## config.mk

```make
export PLATFORM = ihp-sg13g2
export DESIGN_NAME = module_sp_flat
export DESIGN_NICKNAME = d
export VERILOG_FILES = /design/src/rtl/module_sp_pkg.sv /design/src/rtl/module_sp_if.sv /design/src/rtl/module_sp_comma_det.sv /design/src/rtl/module_sp.sv /design/src/flat_wrapper.sv
export SDC_FILE = /design/constraint.sdc
export NUM_CORES = 1
export LEC_CHECK = 0
export ABC_AREA = 1
export BUFFER_PORTS_ARGS = -buffer_cell sg13g2_buf_1
export CORE_MARGIN = 25
export CORE_UTILIZATION = 58
export CTS_BUF_LIST = sg13g2_buf_8
export CTS_CLUSTER_SIZE = 4
export DETAILED_ROUTE_END_ITERATION = 6
export PLACE_DENSITY = 0.93
export SYNTH_ARGS = -nofsm -noshare
export SYNTH_HDL_FRONTEND = slang
export SYNTH_SLANG_ARGS = --single-unit
```

## constraint.sdc

```tcl
create_clock -name clk_32f -period 1 [get_ports clk_32f]
set_input_delay 0.05 -clock clk_32f [delete_from_list [all_inputs] [get_ports clk_32f]]
set_output_delay 0.05 -clock clk_32f [all_outputs]
set_load 0.1 [all_outputs]
```

## src/rtl/module_sp_pkg.sv

```systemverilog
// module_sp_pkg: shared constants and state encoding for the serial-to-parallel receiver
// Contents: COMMA idle/alignment symbol (also used by the transmitter), FSM state type, bit-counter width.
package sp_pkg;
    localparam logic [7:0] COMMA = 8'hBC;
    localparam int CNT_W = 3;
    typedef enum logic [1:0] {
        SEARCH = 2'd0,
        LOCK   = 2'd1,
        ACTIVE = 2'd2
    } state_e;
endpackage

```

## src/rtl/module_sp_if.sv

```systemverilog
// module_sp_if: serial-in / byte-out bundle of the receiver
// Signals: data_in_SP (serial bit, MSB first), data_out_SP[7:0], valid_out_SP, byte_strobe_SP, active_SP.
// Modports: master = stream source / byte consumer, slave = the receiver.
interface module_sp_if;
    logic       data_in_SP;
    logic [7:0] data_out_SP;
    logic       valid_out_SP;
    logic       byte_strobe_SP;
    logic       active_SP;
    modport master (output data_in_SP, input data_out_SP, valid_out_SP, byte_strobe_SP, active_SP);
    modport slave  (input data_in_SP, output data_out_SP, valid_out_SP, byte_strobe_SP, active_SP);
endinterface

```

## src/rtl/module_sp_comma_det.sv

```systemverilog
// sp_comma_det: comma compare on the candidate byte plus the byte-phase counter
// Ports: clk_32f, reset_L (async, active-low), w_i candidate byte, locked_i (FSM out of SEARCH),
//        is_comma_o (w_i == COMMA), boundary_o (last bit of an aligned byte is being sampled).
module sp_comma_det
    import sp_pkg::*;
(
    input  logic       clk_32f,
    input  logic       reset_L,
    input  logic [7:0] w_i,
    input  logic       locked_i,
    output logic       is_comma_o,
    output logic       boundary_o
);
    logic [CNT_W-1:0] bit_cnt_q;
    logic [CNT_W-1:0] bit_cnt_d;
    assign is_comma_o = w_i == COMMA;
    assign boundary_o = locked_i && bit_cnt_q == '1;
    // Held at 0 while hunting so the first locked cycle starts phase 0 right after detection.
    assign bit_cnt_d  = locked_i ? bit_cnt_q + CNT_W'(1) : '0;
    always_ff @(posedge clk_32f or negedge reset_L) begin
        if (!reset_L) bit_cnt_q <= '0;
        else          bit_cnt_q <= bit_cnt_d;
    end
endmodule

```

## src/rtl/module_sp.sv

```systemverilog
// module_sp: serial-to-parallel receiver with comma alignment and link-active detection
// Ports: clk_32f (bit clock), reset_L (async, active-low), sp (module_sp_if.slave):
//        data_in_SP serial in; data_out_SP/valid_out_SP held byte + valid; byte_strobe_SP
//        boundary pulse; active_SP link synchronized.
// Optional: define SP_RESYNC_EN to drop back to SEARCH after RUN_LIMIT consecutive non-comma bytes.
module module_sp
    import sp_pkg::*;
#(
    parameter int unsigned COMMA_COUNT = 4,
    parameter int unsigned RUN_LIMIT   = 16
) (
    input logic        clk_32f,
    input logic        reset_L,
    module_sp_if.slave sp
);
    localparam logic [4:0] CC = 5'(COMMA_COUNT);
    if (COMMA_COUNT < 1 || COMMA_COUNT > 15 || RUN_LIMIT < 1 || RUN_LIMIT > 31) begin : g_bad_param
        $error("module_sp: COMMA_COUNT must be 1..15 and RUN_LIMIT 1..31");
    end
    state_e     state_q;
    logic [6:0] sh_q;
    logic [3:0] bc_cnt_q;
    logic [7:0] data_q;
    logic       valid_q;
    logic       strobe_q;
    logic       active_q;
    logic [7:0] w;
    logic [4:0] bc_inc;
    logic [3:0] bc_sat;
    logic       is_comma;
    logic       boundary;
`ifdef SP_RESYNC_EN
    localparam logic [4:0] RL = 5'(RUN_LIMIT);
    logic [4:0] run_q;
    logic [4:0] run_inc;
    assign run_inc = run_q + 5'd1;
`endif
    // Candidate byte includes the bit arriving this edge, so bytes appear with no extra latency.
    assign w      = {sh_q, sp.data_in_SP};
    assign bc_inc = {1'b0, bc_cnt_q} + 5'd1;
    assign bc_sat = &bc_cnt_q ? bc_cnt_q : bc_inc[3:0];
    sp_comma_det u_det (
        .clk_32f    (clk_32f),
        .reset_L    (reset_L),
        .w_i        (w),
        .locked_i   (state_q != SEARCH),
        .is_comma_o (is_comma),
        .boundary_o (boundary)
    );
    always_ff @(posedge clk_32f or negedge reset_L) begin
        if (!reset_L) begin
            state_q  <= SEARCH;
            sh_q     <= '0;
            bc_cnt_q <= '0;
            data_q   <= '0;
            valid_q  <= 1'b0;
            strobe_q <= 1'b0;
            active_q <= 1'b0;
`ifdef SP_RESYNC_EN
            run_q    <= '0;
`endif
        end else begin
            sh_q     <= w[6:0];
            strobe_q <= 1'b0;
            case (state_q)
                SEARCH: if (is_comma) begin
                    strobe_q <= 1'b1;
                    bc_cnt_q <= 4'd1;
                    state_q  <= COMMA_COUNT == 1 ? ACTIVE : LOCK;
                    active_q <= COMMA_COUNT == 1;
                end
                LOCK: if (boundary) begin
                    strobe_q <= 1'b1;
                    if (!is_comma) begin
                        state_q  <= SEARCH;
                        bc_cnt_q <= '0;
                    end else begin
                        bc_cnt_q <= bc_sat;
                        if (bc_inc == CC) begin
                            state_q  <= ACTIVE;
                            active_q <= 1'b1;
                        end
                    end
                end
                ACTIVE: if (boundary) begin
                    strobe_q <= 1'b1;
`ifdef SP_RESYNC_EN
                    // Too long without an aligned comma: drop sync but keep the last byte on the bus.
                    if (!is_comma && run_inc == RL) begin
                        state_q  <= SEARCH;
                        active_q <= 1'b0;
                        valid_q  <= 1'b0;
                        bc_cnt_q <= '0;
                        run_q    <= '0;
                    end else begin
                        data_q  <= w;
                        valid_q <= !is_comma;
                        run_q   <= is_comma ? 5'd0 : run_inc;
                    end
`else
                    data_q  <= w;
                    valid_q <= !is_comma;
`endif
                end
                default: state_q <= SEARCH;
            endcase
        end
    end
    assign sp.data_out_SP    = data_q;
    assign sp.valid_out_SP   = valid_q;
    assign sp.byte_strobe_SP = strobe_q;
    assign sp.active_SP      = active_q;
endmodule

```

## src/flat_wrapper.sv

```systemverilog
// flat-port wrapper written by rule: the top's interface ports become plain ports
module module_sp_flat import sp_pkg::*;
#(
    parameter int unsigned COMMA_COUNT = 4,
    parameter int unsigned RUN_LIMIT   = 16
)
  (clk_32f, reset_L, sp_data_in_SP, sp_data_out_SP, sp_valid_out_SP, sp_byte_strobe_SP, sp_active_SP);
  module_sp_if sp_i ();
  input logic clk_32f;
  input logic reset_L;
  input wire logic [$bits(sp_i.data_in_SP)-1:0] sp_data_in_SP;
  output wire logic [$bits(sp_i.data_out_SP)-1:0] sp_data_out_SP;
  output wire logic [$bits(sp_i.valid_out_SP)-1:0] sp_valid_out_SP;
  output wire logic [$bits(sp_i.byte_strobe_SP)-1:0] sp_byte_strobe_SP;
  output wire logic [$bits(sp_i.active_SP)-1:0] sp_active_SP;
  assign sp_i.data_in_SP = sp_data_in_SP;
  assign sp_data_out_SP = sp_i.data_out_SP;
  assign sp_valid_out_SP = sp_i.valid_out_SP;
  assign sp_byte_strobe_SP = sp_i.byte_strobe_SP;
  assign sp_active_SP = sp_i.active_SP;
  module_sp #(.COMMA_COUNT(COMMA_COUNT), .RUN_LIMIT(RUN_LIMIT)) u_core (.clk_32f(clk_32f), .reset_L(reset_L), .sp(sp_i));
endmodule
```

# Word level (Yosys, flattened, before mapping)

Cells that the tools add are included.

Flip-flop bits (word level): 27
Input port bits: 3
Output and inout port bits: 11
Logic and storage cells: 52

Add/subtract/negate cells: 2
Equality and inequality tests: 11
Multiplexer cells: 19
Bitwise logic cells: 1
Reduce and logical (&&, ||, !) cells: 11

Operator list:

| kind                                                 | count |
|---|---|
| 2-to-1 mux 4 bit                                     | 4 |
| AND reduction 4 bit                                  | 3 |
| equality test 8 bit (second input constant)          | 1 |
| 2-to-1 mux 2 bit                                     | 4 |
| != test 2 x 1 -> 1 bit (second input constant)       | 4 |
| one-hot mux 4 bit (2 select lines)                   | 1 |
| 2-to-1 mux 1 bit                                     | 6 |
| != test 3 bit (second input constant)                | 2 |
| one-hot mux 2 bit (3 select lines)                   | 1 |
| adder 4 x 1 -> 5 bit (second input constant)         | 1 |
| equality test 5 x 3 -> 1 bit (second input constant) | 1 |
| AND reduction 5 bit                                  | 1 |
| one-hot mux 1 bit (2 select lines)                   | 2 |
| nonzero test 2 bit                                   | 2 |
| adder 3 x 1 -> 3 bit (second input constant)         | 1 |
| equality test 3 bit (second input constant)          | 1 |
| 2-to-1 mux 3 bit                                     | 1 |
| equality test 2 x 1 -> 1 bit (second input constant) | 1 |
| equality test 2 bit (second input constant)          | 1 |
| logical NOT 2 bit                                    | 1 |
| AND reduction 2 bit                                  | 1 |
| OR reduction 2 bit                                   | 1 |
| logical AND 1 bit                                    | 1 |
| logical NOT 1 bit                                    | 1 |
| NOT 1 bit                                            | 1 |

# Depth between registers and ports, before layout

Gate-level depths: netlist (run 1).

Word-level depth: 6
Depth in mapped cells: 9
Depth with buffers taken out: 9

# Hierarchy

Synthesis (run 1) repeated with hierarchy kept, for this count alone.

Cells, all modules: 112
Area total of the unflattened synthesis: 2081.1 um^2

Modules (own cells, without submodules):

| module       | times used | cells each | area an instance (um^2) | sequential area each (um^2) |
|---|---|---|---|---|
| module_sp    | 1          | 92         | 1787.2                  | 1175.7 |
| sp_comma_det | 1          | 20         | 293.9                   | 147.0 |

# Least setup slack after synthesis (run 1)

OpenSTA, ideal clock, no wires.

Path kind: register to register
Start point: register u_core.state_q[1]
End point: register u_core.data_q[0], in the netlist u_core.sp.data_out_SP[0]
Setup time: 0.123 ns
Arrival time: 0.758 ns
Data required time: 0.877 ns
Setup slack: 0.119 ns
Stages on the path, launching flop included: 8
Path buffers: 1
Period minus slack after synthesis: 0.881 ns
Path through: dfrbpq_1 > inv_4 > nor2_2 > inv_2 > nor3_2 > buf_8 > nor2_2 > a21oi_2

Cells in the longest elaborated chain, start to end: 3
Elaborated cells between the ends (all ways): 4
Classes of those cells: 1 x eq/ne; 3 x reduce/logical

Ends and longest elaborated chain:

| element                                | RTL line                  | source |
|---|---|---|
| start: declaration                     | module_sp.sv:20           | `state_e state_q;` |
| start signal: assignment               | module_sp.sv:69           | `state_q <= COMMA_COUNT == 1 ? ACTIVE : LOCK;` |
| nonzero test 2 bit                     | module_sp.sv:46           | `.locked_i (state_q != SEARCH),` |
| logical AND 1 bit                      | module_sp_comma_det.sv:17 | `assign boundary_o = locked_i && bit_cnt_q == '1;` |
| AND reduction 2 bit (no source line) * | --                        |  |
| end signal: assignment                 | module_sp.sv:101          | `data_q <= w;` |
| end: declaration                       | module_sp.sv:23           | `logic [7:0] data_q;` |

Mark *: on every way between the ends. The rest lies on a longest branch, timed or not.
A chain may end at the register's enable or synchronous reset.

# Final worst setup path (run 1)

Start point: register u_core.sh_q[5]
End point: register u_core.bc_cnt_q[1]

Cells in the longest elaborated chain, start to end: 4
Elaborated cells between the ends (all ways): 7
Classes of those cells: 3 x eq/ne; 3 x mux; 1 x reduce/logical

Ends and longest elaborated chain:

| element                            | RTL line                  | source |
|---|---|---|
| start: declaration                 | module_sp.sv:21           | `logic [6:0] sh_q;` |
| start signal: assignment           | module_sp.sv:63           | `sh_q <= w[6:0];` |
| equality test 8 bit *              | module_sp_comma_det.sv:16 | `assign is_comma_o = w_i == COMMA;` |
| 2-to-1 mux 4 bit                   | module_sp.sv:74           | `if (!is_comma) begin` |
| 2-to-1 mux 4 bit                   | module_sp.sv:72           | `LOCK: if (boundary) begin` |
| one-hot mux 4 bit (2 select lines) | module_sp.sv:65           | `case (state_q)` |
| end signal: assignment             | module_sp.sv:78           | `bc_cnt_q <= bc_sat;` |
| end: declaration                   | module_sp.sv:22           | `logic [3:0] bc_cnt_q;` |

Mark *: on every way between the ends. The rest lies on a longest branch, timed or not. The select of a mux whose other input is x is not followed.

==> results of run 1 <==
==> state kept, by name, summed over array words and instances (netlist names) <==
register / cells
u_core.sp.data_out_SP: 8
u_core.u_det.bit_cnt_q: 3
u_core.sp.active_SP: 1
u_core.bc_cnt_q: 4
u_core.sh_q: 7
u_core.sp.valid_out_SP: 1
u_core.sp.byte_strobe_SP: 1
u_core.state_q: 2
==> stage by stage <==
stage	worst slack, ns	area [um^2]	instances	setup TNS (ns)
floorplan	0.119	2240	125	0
global placement	0.0913	2410	144	0
detailed placement	0.0204	2410	144	0
CTS	0.0112	2530	150	0
global route	-0.0541	2610	155	-0.153
finish	0.0122	2610	155	0
==> layer usage <==
layer / GRT usage [%] / vias to the layer above / part of all wire [%]
Metal1: - / 478 / -
Metal2: 11.7 / 391 / 56
Metal3: 5.91 / 33 / 39
Metal4: 0 / 0 / 4.1
Metal5: 0 / - / 0
==> report_power, final <==
group          total (W)  internal, W  switching [W]
combinational   0.000198    0.0000555       0.000143
sequential       0.00157      0.00153      0.0000369
clock           0.000620     0.000372       0.000248
total            0.00239      0.00196       0.000428
==> placed cells by master, fill, tap and decap left out <==
cell,synthesis,layout
sg13g2_nor3_1,4,4
sg13g2_buf_8,1,6
sg13g2_mux2_1,4,4
sg13g2_inv_2,2,2
sg13g2_nand2_1,17,10
sg13g2_inv_1,14,15
sg13g2_nor2_1,12,11
sg13g2_buf_2,0,11
sg13g2_buf_1,0,12
sg13g2_nor2b_2,1,1
sg13g2_nor3_2,1,1
sg13g2_nand3_1,6,6
sg13g2_dfrbpq_1,27,19
sg13g2_dfrbpq_2,0,8
sg13g2_nor2_2,11,12
sg13g2_buf_4,0,1
sg13g2_nand2_2,8,15
sg13g2_a21oi_2,6,6
sg13g2_inv_4,4,4
sg13g2_o21ai_1,1,1
sg13g2_a21oi_1,6,6
==> path summary, 6_finish.rpt <==
check	to	slack, ns	cells after the start
setup / recovery	u_core.bc_cnt_q[1]	0.01	9
min in group asynchronous	u_core.bc_cnt_q[3]	0.21	1
setup reg to reg	u_core.bc_cnt_q[1]	0.01	9
hold reg to reg	u_core.sh_q[4]	0.23	0
hold / removal	u_core.sh_q[0]	0.05	1
max in group asynchronous	u_core.sh_q[3]	0.49	2
==> final cells by class <==
type / count / area share, %
sequential: 27 / 51.3
multi-input combinational: 77 / 30.3
clock inverter: 1 / 0.209
inverter: 20 / 5.15
timing repair buffer: 25 / 8.62
clock buffer: 5 / 4.52
==> logic make-up after synthesis <==
family | synth area share [%]
flops | 59.0
simple gates | 24.0
compound gates | 6.72
buf+inv | 7.04
mux | 3.24
==> repair_timing <==
action                     CTS  global route
gates resized for setup      0            16
setup endpoints to repair    0             5
setup buffers                0             5
==> impl_metrics.prom, run 1 <==
# TYPE chip_impl_metric gauge
chip_impl_metric{name="postCtsHoldBufs",unit=""} 0
chip_impl_metric{name="drc_errors",unit=""} 0
chip_impl_metric{name="num-fill-cells",unit=""} 165
chip_impl_metric{name="synth_sequential_area_ratio",unit="%"} 59.0
chip_impl_metric{name="crit_path_max_fanout",unit=""} 4
chip_impl_metric{name="port_buffers",unit=""} 13
chip_impl_info{name="postSynth.topFlopCell",value="sg13g2_dfrbpq_1"} 1
chip_impl_info{name="type_of_origin_of_the_critical_path",value="flop"} 1
chip_impl_metric{name="finalWirelength",unit="um"} 3570
chip_impl_metric{name="clock_insertion_delay_at_the_later_pin_of_the_skew_report",unit="ns"} 0.14
chip_impl_metric{name="coreArea",unit="um^2"} 3720
chip_impl_metric{name="wl_metal2",unit="um"} 2020
chip_impl_metric{name="cts.htree.levels",unit=""} 2
chip_impl_metric{name="yosysWarnings",unit=""} 1
chip_impl_metric{name="gpl.final_weighted_congestion",unit=""} 0.499
chip_impl_metric{name="metal3RoutedLength",unit="um"} 1410
chip_impl_metric{name="grt_usage",unit="%"} 4.22
chip_impl_metric{name="leakage",unit="nW"} 87.7
chip_impl_info{name="regToRegStartpoint",value="u_core.sh_q[5]"} 1
chip_impl_metric{name="final-seq-area",unit="um^2"} 1340
chip_impl_metric{name="post-dp-hpwl",unit="um"} 2750
chip_impl_metric{name="skew",unit="ns"} 0.00165
chip_impl_metric{name="numCtsBuffers",unit=""} 5
chip_impl_metric{name="initial_antenna_violation_count",unit=""} 0
chip_impl_metric{name="detailed_route_via_count",unit=""} 902
chip_impl_metric{name="fin_nets",unit=""} 159
chip_impl_metric{name="antenna_violating_nets_post_route",unit=""} 0
chip_impl_metric{name="synthesis.area_per_instance",unit="um^2"} 17.9
chip_impl_metric{name="clock_sink_count",unit=""} 27
chip_impl_metric{name="p_total",unit="W"} 0.00239
chip_impl_metric{name="hold-worst-slack",unit="ns"} 0.0451
chip_impl_metric{name="routed_via_density",unit=""} 5.82
chip_impl_metric{name="antenna_cells",unit=""} 0
chip_impl_metric{name="final-max-slew-violation-count",unit=""} 0
chip_impl_metric{name="wl_metal4",unit="um"} 147
chip_impl_info{name="cpMaxStageDelayCell",value="sg13g2_dfrbpq_2"} 1
chip_impl_metric{name="ys_ff_latch",unit=""} 27
chip_impl_metric{name="dieHeight",unit="um"} 112
chip_impl_metric{name="slew-limit-headroom",unit="%"} 90.9
chip_impl_metric{name="dieArea",unit="um^2"} 12600
chip_impl_metric{name="route.detailed.wl_per_inst",unit="um"} 23.1
chip_impl_metric{name="critPathArrivalTime",unit="ns"} 1.02
chip_impl_info{name="rsz0062_at_grt",value="yes"} 1
chip_impl_info{name="clock-root-buffer",value="sg13g2_buf_8"} 1
chip_impl_metric{name="fp.dieW",unit="um"} 112
chip_impl_metric{name="p_per_area",unit="nW/um^2"} 914
chip_impl_info{name="criticalPathCategory",value="reg2reg"} 1
chip_impl_metric{name="first_iter_violations",unit=""} 60
chip_impl_metric{name="timing.critical_path.slowest_cell_delay",unit="ns"} 0.20
chip_impl_metric{name="postSynthNetCount",unit=""} 128
chip_impl_metric{name="setup-violations-final",unit=""} 0
chip_impl_metric{name="grt-ovfl-total",unit=""} 0
chip_impl_metric{name="grt_max_degree",unit=""} 9
chip_impl_metric{name="clkSlewWorstSetupHoldPaths",unit="ns"} 0.03
chip_impl_metric{name="post_synthesis_instance_area",unit="um^2"} 2240
chip_impl_info{name="yosys.area.top_type",value="sg13g2_dfrbpq_1"} 1
chip_impl_metric{name="grt_first_pass_wirelength",unit="um"} 5640
chip_impl_metric{name="tightest_slew",unit="ns"} 0.229
chip_impl_info{name="timing.hold.worst.class",value="in2reg"} 1
chip_impl_metric{name="critical_path_buf_inv_count",unit=""} 1
chip_impl_metric{name="area_of_the_multi_input_gates",unit="um^2"} 789
chip_impl_metric{name="max_freq",unit="MHz"} 1010
chip_impl_metric{name="drive_gt1_share",unit="%"} 43.2
chip_impl_metric{name="layout-area-overhead-vs-synth",unit="%"} 16.4
chip_impl_metric{name="ys_types",unit=""} 17
chip_impl_metric{name="hold_viol_final",unit=""} 0
chip_impl_info{name="timing.critical_path.cells",value="inv_4 -> nand2_2 -> nor2_2 -> nand2_2 -> nand2_2 -> nand3_1 -> nor2b_2 -> nand2_2 -> nand2_2"} 1
chip_impl_metric{name="timing.final.crit_period",unit="ns"} 0.988
chip_impl_metric{name="syn-instance-count",unit=""} 125
chip_impl_metric{name="synth_top_cell_area_share",unit="%"} 59.0
chip_impl_metric{name="final_min_period_over_clock_period",unit="%"} 98.8
chip_impl_metric{name="fanout_violations",unit=""} 0
chip_impl_info{name="ys_top_cells_by_count",value="27 x sg13g2_dfrbpq_1, 17 x sg13g2_nand2_1, 14 x sg13g2_inv_1"} 1
chip_impl_metric{name="utilization",unit="%"} 70.2
chip_impl_metric{name="floorplan.initialDensity",unit="%"} 60.3
chip_impl_metric{name="irDropWorstVdd",unit="uV"} 10900
chip_impl_info{name="crit_family",value="simple AND/OR/NAND/NOR gates"} 1
chip_impl_metric{name="timing.max_cap.violations",unit=""} 0
chip_impl_info{name="critical_path.endpoint_type",value="flop"} 1
chip_impl_metric{name="clock_path_buffers",unit=""} 2
chip_impl_info{name="synthMostInstantiatedCell",value="sg13g2_dfrbpq_1"} 1
chip_impl_info{name="cts_tree",value="done"} 1
chip_impl_info{name="synth.top_cells.by_area",value="sg13g2_dfrbpq_1 59%, sg13g2_nand2_1 5.5%, sg13g2_nor2_2 5.3%"} 1
chip_impl_info{name="status",value="finished clean"} 1
chip_impl_info{name="critPathLaunch",value="u_core.sh_q[5]"} 1
chip_impl_info{name="path_common_cell",value="sg13g2_nand2_2"} 1
chip_impl_metric{name="first_global_vias",unit=""} 880
chip_impl_info{name="hp-start",value="sp_data_in_SP"} 1
chip_impl_metric{name="first_pass_iters",unit=""} 4
chip_impl_metric{name="rows",unit=""} 16
chip_impl_metric{name="floorplan.tapcells",unit=""} 0
chip_impl_metric{name="cp_data_required_time",unit="ns"} 1.03
chip_impl_metric{name="num_io_pins",unit=""} 14
Power figures use the tool's default switching activity.
==> run 2, diff against run 1 <==
--- a/config.mk
+++ b/config.mk
@@ -7,8 +7,10 @@
 export LEC_CHECK = 0
 export ABC_AREA = 1
 export BUFFER_PORTS_ARGS = -buffer_cell sg13g2_buf_1
+export CELL_PAD_IN_SITES_DETAIL_PLACEMENT = 2
+export CELL_PAD_IN_SITES_GLOBAL_PLACEMENT = 2
 export CORE_MARGIN = 25
-export CORE_UTILIZATION = 58
+export CORE_UTILIZATION = 40
 export CTS_BUF_LIST = sg13g2_buf_8
 export CTS_CLUSTER_SIZE = 4
 export DETAILED_ROUTE_END_ITERATION = 6
==> constraint.sdc (replaced) <==
create_clock -name clk_32f -period 0.94 [get_ports clk_32f]
set_input_delay 0.047 -clock clk_32f [delete_from_list [all_inputs] [get_ports clk_32f]]
set_output_delay 0.047 -clock clk_32f [all_outputs]
set_load 0.1 [all_outputs]
==> impl_metrics.prom, run 2 (synthesis results as in run 1) <==
# TYPE chip_impl_metric gauge
chip_impl_metric{name="final-max-slew-violation-count",unit=""} 0
chip_impl_metric{name="skew",unit="ns"} 0.00167
chip_impl_metric{name="timing.max_cap.violations",unit=""} 0
chip_impl_metric{name="detailed_route_via_count",unit=""} 931
chip_impl_metric{name="max_freq",unit="MHz"} 1000
chip_impl_metric{name="fin_nets",unit=""} 172
chip_impl_metric{name="grt_max_degree",unit=""} 9
chip_impl_info{name="clock-root-buffer",value="sg13g2_buf_8"} 1
chip_impl_metric{name="antenna_violating_nets_post_route",unit=""} 0
chip_impl_metric{name="floorplan.tapcells",unit=""} 0
chip_impl_metric{name="crit_path_max_fanout",unit=""} 4
chip_impl_info{name="crit_family",value="simple AND/OR/NAND/NOR gates"} 1
chip_impl_metric{name="clock_insertion_delay_at_the_later_pin_of_the_skew_report",unit="ns"} 0.14
chip_impl_info{name="path_common_cell",value="sg13g2_nand2_2"} 1
chip_impl_metric{name="grt-ovfl-total",unit=""} 0
chip_impl_metric{name="fanout_violations",unit=""} 0
chip_impl_metric{name="timing.final.crit_period",unit="ns"} 0.996
chip_impl_metric{name="gpl.final_weighted_congestion",unit=""} 0.483
chip_impl_info{name="criticalPathCategory",value="reg2reg"} 1
chip_impl_metric{name="placed_area",unit="um^2"} 2450
chip_impl_metric{name="rows",unit=""} 19
chip_impl_metric{name="setup-violations-final",unit=""} 4
chip_impl_info{name="layout.cells.most_common_list",value="21 x sg13g2_buf_1, 17 x sg13g2_dfrbpq_1"} 1
chip_impl_metric{name="setup_tns",unit="ns"} -0.108
chip_impl_metric{name="critPathArrivalTime",unit="ns"} 1.02
chip_impl_metric{name="drive_gt1_share",unit="%"} 45.8
chip_impl_metric{name="cp_data_required_time",unit="ns"} 0.97
chip_impl_metric{name="num-fill-cells",unit=""} 341
chip_impl_metric{name="first_global_vias",unit=""} 1009
chip_impl_metric{name="finalWirelength",unit="um"} 4440
chip_impl_metric{name="coreArea",unit="um^2"} 5340
chip_impl_metric{name="initial_antenna_violation_count",unit=""} 0
chip_impl_metric{name="grt_usage",unit="%"} 4.09
chip_impl_metric{name="antenna_cells",unit=""} 0
chip_impl_metric{name="final-seq-area",unit="um^2"} 1340
chip_impl_metric{name="timing.critical_path.slowest_cell_delay",unit="ns"} 0.20
chip_impl_metric{name="dieHeight",unit="um"} 125
chip_impl_metric{name="routed_via_density",unit=""} 5.54
chip_impl_metric{name="layout-area-overhead-vs-synth",unit="%"} 22.9
chip_impl_metric{name="slew-limit-headroom",unit="%"} 91.3
chip_impl_metric{name="port_buffers",unit=""} 13
chip_impl_info{name="cpMaxStageDelayCell",value="sg13g2_dfrbpq_2"} 1
chip_impl_metric{name="area_of_the_multi_input_gates",unit="um^2"} 806
chip_impl_metric{name="num_io_pins",unit=""} 14
chip_impl_info{name="critical_path.endpoint_type",value="flop"} 1
chip_impl_metric{name="irDropWorstVdd",unit="uV"} 5920
chip_impl_metric{name="final_min_period_over_clock_period",unit="%"} 106
chip_impl_metric{name="clkSlewWorstSetupHoldPaths",unit="ns"} 0.03
chip_impl_metric{name="critical_path_buf_inv_count",unit=""} 2
chip_impl_metric{name="route.detailed.wl_per_inst",unit="um"} 26.4
chip_impl_metric{name="dieArea",unit="um^2"} 15600
chip_impl_info{name="status",value="complete, but fails checks"} 1
chip_impl_metric{name="leakage",unit="nW"} 174
chip_impl_info{name="layout.cells.most_common",value="sg13g2_buf_1"} 1
chip_impl_metric{name="first_iter_violations",unit=""} 18
chip_impl_metric{name="tightest_slew",unit="ns"} 0.217
chip_impl_metric{name="hold_viol_final",unit=""} 0
chip_impl_metric{name="fp.dieW",unit="um"} 125
chip_impl_metric{name="finalInstanceArea",unit="um^2"} 2750
chip_impl_info{name="rsz0062_at_grt",value="yes"} 1
chip_impl_metric{name="floorplan.initialDensity",unit="%"} 41.9
chip_impl_metric{name="numCtsBuffers",unit=""} 5
chip_impl_info{name="failed_checks",value="negative setup slack"} 1
chip_impl_metric{name="final_critical_path_setup_slack",unit="ns"} -0.0555
chip_impl_metric{name="clock_path_buffers",unit=""} 2
chip_impl_info{name="timing.hold.worst.class",value="in2reg"} 1
chip_impl_info{name="timing.critical_path.cells",value="inv_4 -> nand2_2 -> nor2_2 -> nand2_2 -> a21oi_2 -> nand3_1 -> buf_1 -> nand2_2 -> nand2_1"} 1
chip_impl_metric{name="p_per_area",unit="nW/um^2"} 935
chip_impl_metric{name="cts.htree.levels",unit=""} 2
chip_impl_metric{name="drc_errors",unit=""} 0
chip_impl_metric{name="post-dp-hpwl",unit="um"} 3260
chip_impl_metric{name="grt_first_pass_wirelength",unit="um"} 6870
chip_impl_metric{name="clock_sink_count",unit=""} 27
chip_impl_metric{name="largest_reg_flops",unit=""} 8
chip_impl_info{name="cts_tree",value="done"} 1
chip_impl_info{name="type_of_origin_of_the_critical_path",value="flop"} 1
chip_impl_metric{name="first_pass_iters",unit=""} 4
-- run 2: stage by stage --
step / worst slack, ns / util (%) / hold slack (ns) / power (W) / std cells
2_1_floorplan: 0.0585 / - / 0.0792 / 0.00180 / 125
3_3_place_gp: 0.0227 / 45.9 / 0.193 / 0.00186 / 149
3_5_place_dp: -0.0768 / 45.9 / 0.194 / 0.00188 / 149
4_1_cts: -0.000787 / 49.6 / 0.0376 / 0.00256 / 162
5_1_grt: -0.139 / 51.5 / 0.0427 / 0.00267 / 168
6_report: -0.0555 / 51.5 / 0.0460 / 0.00258 / 168
-- run 2: power by group --
part | internal (W) | total (W) | switching [W]
clock | 0.000396 | 0.000667 | 0.000271
sequential | 0.00163 | 0.00167 | 0.0000433
combinational | 0.0000721 | 0.000236 | 0.000164
total | 0.00210 | 0.00258 | 0.000478
-- run 2: what timing repair did --
action	4_1_cts	5_1_grt
hold buffers	0	0
endpoints found under the setup margin	7	11
pin swaps	5	8
gates cloned	0	0
resized for setup	8	19
setup buffers	7	7
-- run 2: routing by layer --
layer	track usage [%]	share of wire (%)	wire, um	vias to the layer above
Metal1	-	-	-	503
Metal2	11.6	63	2800	418
Metal3	5.52	36	1600	10
Metal4	0	0.99	44	0
Metal5	0	0	0	-
-- run 2: layout make-up --
cell class,count,share of cell area [%]
repair buffers,38,12.4
inverters,20,5.20
flip-flops and latches,27,48.7
multi-input cells,77,29.2
clock inverters,1,0.198
clock buffers,5,4.28
-- run 2: worst paths after layout --
kind                                start                   endpoint  slack [ns]  depth (start not counted)
hold / removal              sp_data_in_SP             u_core.sh_q[0]        0.05                          1
setup / recovery           u_core.sh_q[0]         u_core.bc_cnt_q[2]       -0.06                          9
max in group asynchronous         reset_L  u_core.u_det.bit_cnt_q[1]        0.50                          2
setup reg to reg           u_core.sh_q[0]         u_core.bc_cnt_q[2]       -0.06                          9
hold reg to reg            u_core.sh_q[4]             u_core.sh_q[5]        0.23                          0
min in group asynchronous         reset_L         u_core.bc_cnt_q[0]        0.24                          1
==> run 3, diff against run 2 <==
--- a/config.mk
+++ b/config.mk
@@ -17,4 +17,5 @@
 export PLACE_DENSITY = 0.93
 export SYNTH_ARGS = -nofsm -noshare
 export SYNTH_HDL_FRONTEND = slang
+export SYNTH_HIERARCHICAL = 1
 export SYNTH_SLANG_ARGS = --single-unit
==> impl_metrics.prom, run 3 <==
# TYPE chip_impl_metric gauge
chip_impl_metric{name="first_pass_iters",unit=""} 4
chip_impl_info{name="synth.top_cells.by_area",value="sg13g2_dfrbpq_1 64%, sg13g2_nand2_1 8.0%, sg13g2_mux2_1 7.0%"} 1
chip_impl_metric{name="drive_gt1_share",unit="%"} 38.9
chip_impl_metric{name="first_global_vias",unit=""} 1120
chip_impl_info{name="criticalPathCategory",value="reg2reg"} 1
chip_impl_metric{name="ys_ff_latch",unit=""} 27
chip_impl_info{name="synthMostInstantiatedCell",value="sg13g2_dfrbpq_1"} 1
chip_impl_metric{name="antenna_cells",unit=""} 0
chip_impl_info{name="yosys.area.top_type",value="sg13g2_dfrbpq_1"} 1
chip_impl_info{name="status",value="complete, but fails checks"} 1
chip_impl_metric{name="cts.htree.levels",unit=""} 2
chip_impl_metric{name="clock_path_buffers",unit=""} 2
chip_impl_metric{name="dieHeight",unit="um"} 122
chip_impl_metric{name="setup-violations-final",unit=""} 17
chip_impl_metric{name="timing.critical_path.slowest_cell_delay",unit="ns"} 0.19
chip_impl_metric{name="critPathArrivalTime",unit="ns"} 1.13
chip_impl_metric{name="largest_reg_flops",unit=""} 8
chip_impl_metric{name="ys_types",unit=""} 17
chip_impl_info{name="layout.cells.most_common_list",value="35 x sg13g2_buf_1, 18 x sg13g2_dfrbpq_1, 16 x sg13g2_nand2_2, 15 x sg13g2_buf_2, 12 x sg13g2_nand2_1"} 1
chip_impl_metric{name="skew",unit="ns"} 0.00592
chip_impl_metric{name="antenna_violating_nets_post_route",unit=""} 0
chip_impl_info{name="layout.cells.most_common",value="sg13g2_buf_1"} 1
chip_impl_metric{name="clock_sink_count",unit=""} 27
chip_impl_metric{name="postSynthNetCount",unit=""} 115
chip_impl_metric{name="layout-area-overhead-vs-synth",unit="%"} 36.6
chip_impl_metric{name="grtUsagemetal4",unit="%"} 0.676
chip_impl_metric{name="clock_insertion_delay_at_the_later_pin_of_the_skew_report",unit="ns"} 0.15
chip_impl_info{name="ys_top_cells_by_count",value="27 x sg13g2_dfrbpq_1, 23 x sg13g2_nand2_1, 14 x sg13g2_nor2_1"} 1
chip_impl_metric{name="timing.max_cap.violations",unit=""} 0
chip_impl_metric{name="grt-ovfl-total",unit=""} 0
chip_impl_metric{name="numCtsBuffers",unit=""} 5
chip_impl_info{name="grt_most_used_layer",value="Metal2"} 1
chip_impl_metric{name="fanout_violations",unit=""} 0
chip_impl_metric{name="final_critical_path_setup_slack",unit="ns"} -0.152
chip_impl_metric{name="dieArea",unit="um^2"} 14900
chip_impl_metric{name="timing.final.crit_period",unit="ns"} 1.09
chip_impl_metric{name="slew-limit-headroom",unit="%"} 89.4
chip_impl_metric{name="first_iter_violations",unit=""} 91
chip_impl_info{name="type_of_origin_of_the_critical_path",value="flop"} 1
chip_impl_metric{name="setup_tns",unit="ns"} -1.15
chip_impl_metric{name="final-max-slew-violation-count",unit=""} 0
chip_impl_metric{name="initial_antenna_violation_count",unit=""} 0
chip_impl_metric{name="floorplan.initialDensity",unit="%"} 42.8
chip_impl_metric{name="gpl.final_weighted_congestion",unit=""} 0.475
chip_impl_metric{name="gr-usage-metal3",unit="%"} 6.70
chip_impl_metric{name="syn-instance-count",unit=""} 112
chip_impl_metric{name="clkSlewWorstSetupHoldPaths",unit="ns"} 0.04
chip_impl_metric{name="hold_viol_final",unit=""} 0
chip_impl_metric{name="drc_errors",unit=""} 0
chip_impl_metric{name="irDropWorstVdd",unit="uV"} 18200
chip_impl_metric{name="max_freq",unit="MHz"} 916
chip_impl_metric{name="grt_max_degree",unit=""} 9
chip_impl_metric{name="p_per_area",unit="nW/um^2"} 908
chip_impl_metric{name="post_synthesis_instance_area",unit="um^2"} 2080
chip_impl_metric{name="rows",unit=""} 18
chip_impl_metric{name="routed_via_density",unit=""} 5.87
chip_impl_info{name="cts_tree",value="done"} 1
chip_impl_metric{name="num_io_pins",unit=""} 14
chip_impl_metric{name="final-seq-area",unit="um^2"} 1340
chip_impl_info{name="postSynth.topFlopCell",value="sg13g2_dfrbpq_1"} 1
chip_impl_metric{name="floorplan.tapcells",unit=""} 0
chip_impl_metric{name="fp.dieW",unit="um"} 122
chip_impl_metric{name="finalWirelength",unit="um"} 5650
chip_impl_info{name="failed_checks",value="negative setup slack"} 1
chip_impl_metric{name="port_buffers",unit=""} 13
chip_impl_info{name="critical_path.endpoint_type",value="flop"} 1
chip_impl_metric{name="grt_usage",unit="%"} 5.70
chip_impl_metric{name="cp_data_required_time",unit="ns"} 0.98
chip_impl_metric{name="route.detailed.wl_per_inst",unit="um"} 32.3
chip_impl_metric{name="synth_top_cell_area_share",unit="%"} 63.6
chip_impl_metric{name="num-fill-cells",unit=""} 292
chip_impl_metric{name="finalInstanceArea",unit="um^2"} 2840
chip_impl_metric{name="yosysWarnings",unit=""} 5
chip_impl_metric{name="grt_first_pass_wirelength",unit="um"} 8650
chip_impl_metric{name="utilization",unit="%"} 58.4
chip_impl_metric{name="crit_path_max_fanout",unit=""} 4
chip_impl_metric{name="post-place-ws",unit="ns"} -0.174
chip_impl_info{name="timing.critical_path.cells",value="nor2_2 -> nand3_1 -> nor2b_2 -> nand2_2 -> o21ai_1 -> buf_2 -> inv_4 -> nor2_2 -> nand2_1 -> nand2_1"} 1
chip_impl_metric{name="final_min_period_over_clock_period",unit="%"} 116
chip_impl_metric{name="global_route.usage.metal2",unit="%"} 16.8
chip_impl_metric{name="coreArea",unit="um^2"} 4870
chip_impl_info{name="rsz0062_at_grt",value="yes"} 1
chip_impl_info{name="clock-root-buffer",value="sg13g2_buf_8"} 1
chip_impl_metric{name="detailed_route_via_count",unit=""} 1028
chip_impl_metric{name="synthesis.area_per_instance",unit="um^2"} 18.6
chip_impl_metric{name="tightest_slew",unit="ns"} 0.265
chip_impl_info{name="timing.hold.worst.class",value="in2reg"} 1
chip_impl_metric{name="post-dp-hpwl",unit="um"} 3620
chip_impl_info{name="cpMaxStageDelayCell",value="sg13g2_dfrbpq_2"} 1
chip_impl_metric{name="area_of_the_multi_input_gates",unit="um^2"} 755
chip_impl_metric{name="leakage",unit="nW"} 143
chip_impl_metric{name="fin_nets",unit=""} 177
chip_impl_metric{name="synth_sequential_area_ratio",unit="%"} 63.6
chip_impl_metric{name="placed_area",unit="um^2"} 2490
run 3: repair_timing:
item,4_1_cts,5_1_grt
gates cloned,0,0
setup buffers,16,3
pin swaps,12,4
gates resized for setup,23,9
hold buffers,0,0
endpoints found under the setup margin,17,18
endpoints found under the hold margin,0,0
run 3: metal layers:
metal,wire [um],up-vias
Metal4,245,2
Metal3,1900,23
Metal1,-,504
Metal5,3,-
Metal2,3490,499
run 3: area by class of cell:
class / count / share of cell area [%]
flip-flops and latches: 27 / 47.1
multi-input cells: 72 / 26.5
repair buffers: 56 / 18.7
clock buffers: 5 / 4.15
inverters: 12 / 2.94
clock inverters: 3 / 0.574
run 3: power breakdown:
part | total (W) | internal (W) | switching (W)
registers | 0.00163 | 0.00161 | 0.0000220
logic | 0.000237 | 0.0000886 | 0.000148
clock network | 0.000710 | 0.000403 | 0.000306
total | 0.00258 | 0.00210 | 0.000476
run 3: path summary, 6_finish.rpt:
check | from | to | slack [ns] | cells past startpoint
worst max-delay path | u_core/sh_q[5] | u_core/bc_cnt_q[2] | -0.15 | 10
worst min-delay path | sp_data_in_SP | u_core/sh_q[0] | 0.04 | 1
worst max register to register | u_core/sh_q[5] | u_core/bc_cnt_q[2] | -0.15 | 10
worst min register to register | u_core/sp.active_SP | u_core/sp.active_SP | 0.30 | 2
max in group asynchronous | reset_L | u_core/sh_q[5] | 0.52 | 2
min in group asynchronous | reset_L | u_core/bc_cnt_q[1] | 0.29 | 1
run 3: logic make-up after synthesis:
family | after synthesis | share of synthesized area, %
simple gates | 56 | 21.8
flops | 27 | 63.6
buf+inv | 13 | 3.92
mux | 8 | 6.97
compound gates | 7 | 3.05
xor+xnor | 1 | 0.697
run 3: metrics by stage:
step / total power (W) / hold slack [ns] / cells
after floorplan: 0.00173 / 0.0792 / 112
after global placement: 0.00181 / 0.161 / 155
after detailed placement: 0.00183 / 0.171 / 155
after CTS: 0.00257 / 0.0278 / 179
after global routing: 0.00266 / 0.0386 / 175
final: 0.00258 / 0.0441 / 175
run 3: critical path: cells and delay by family (launching register included):
kind | cells | cell delay [ns]
flops | 1 | 0.19
simple gates | 7 | 0.53
compound gates | 1 | 0.08
buf+inv | 2 | 0.17
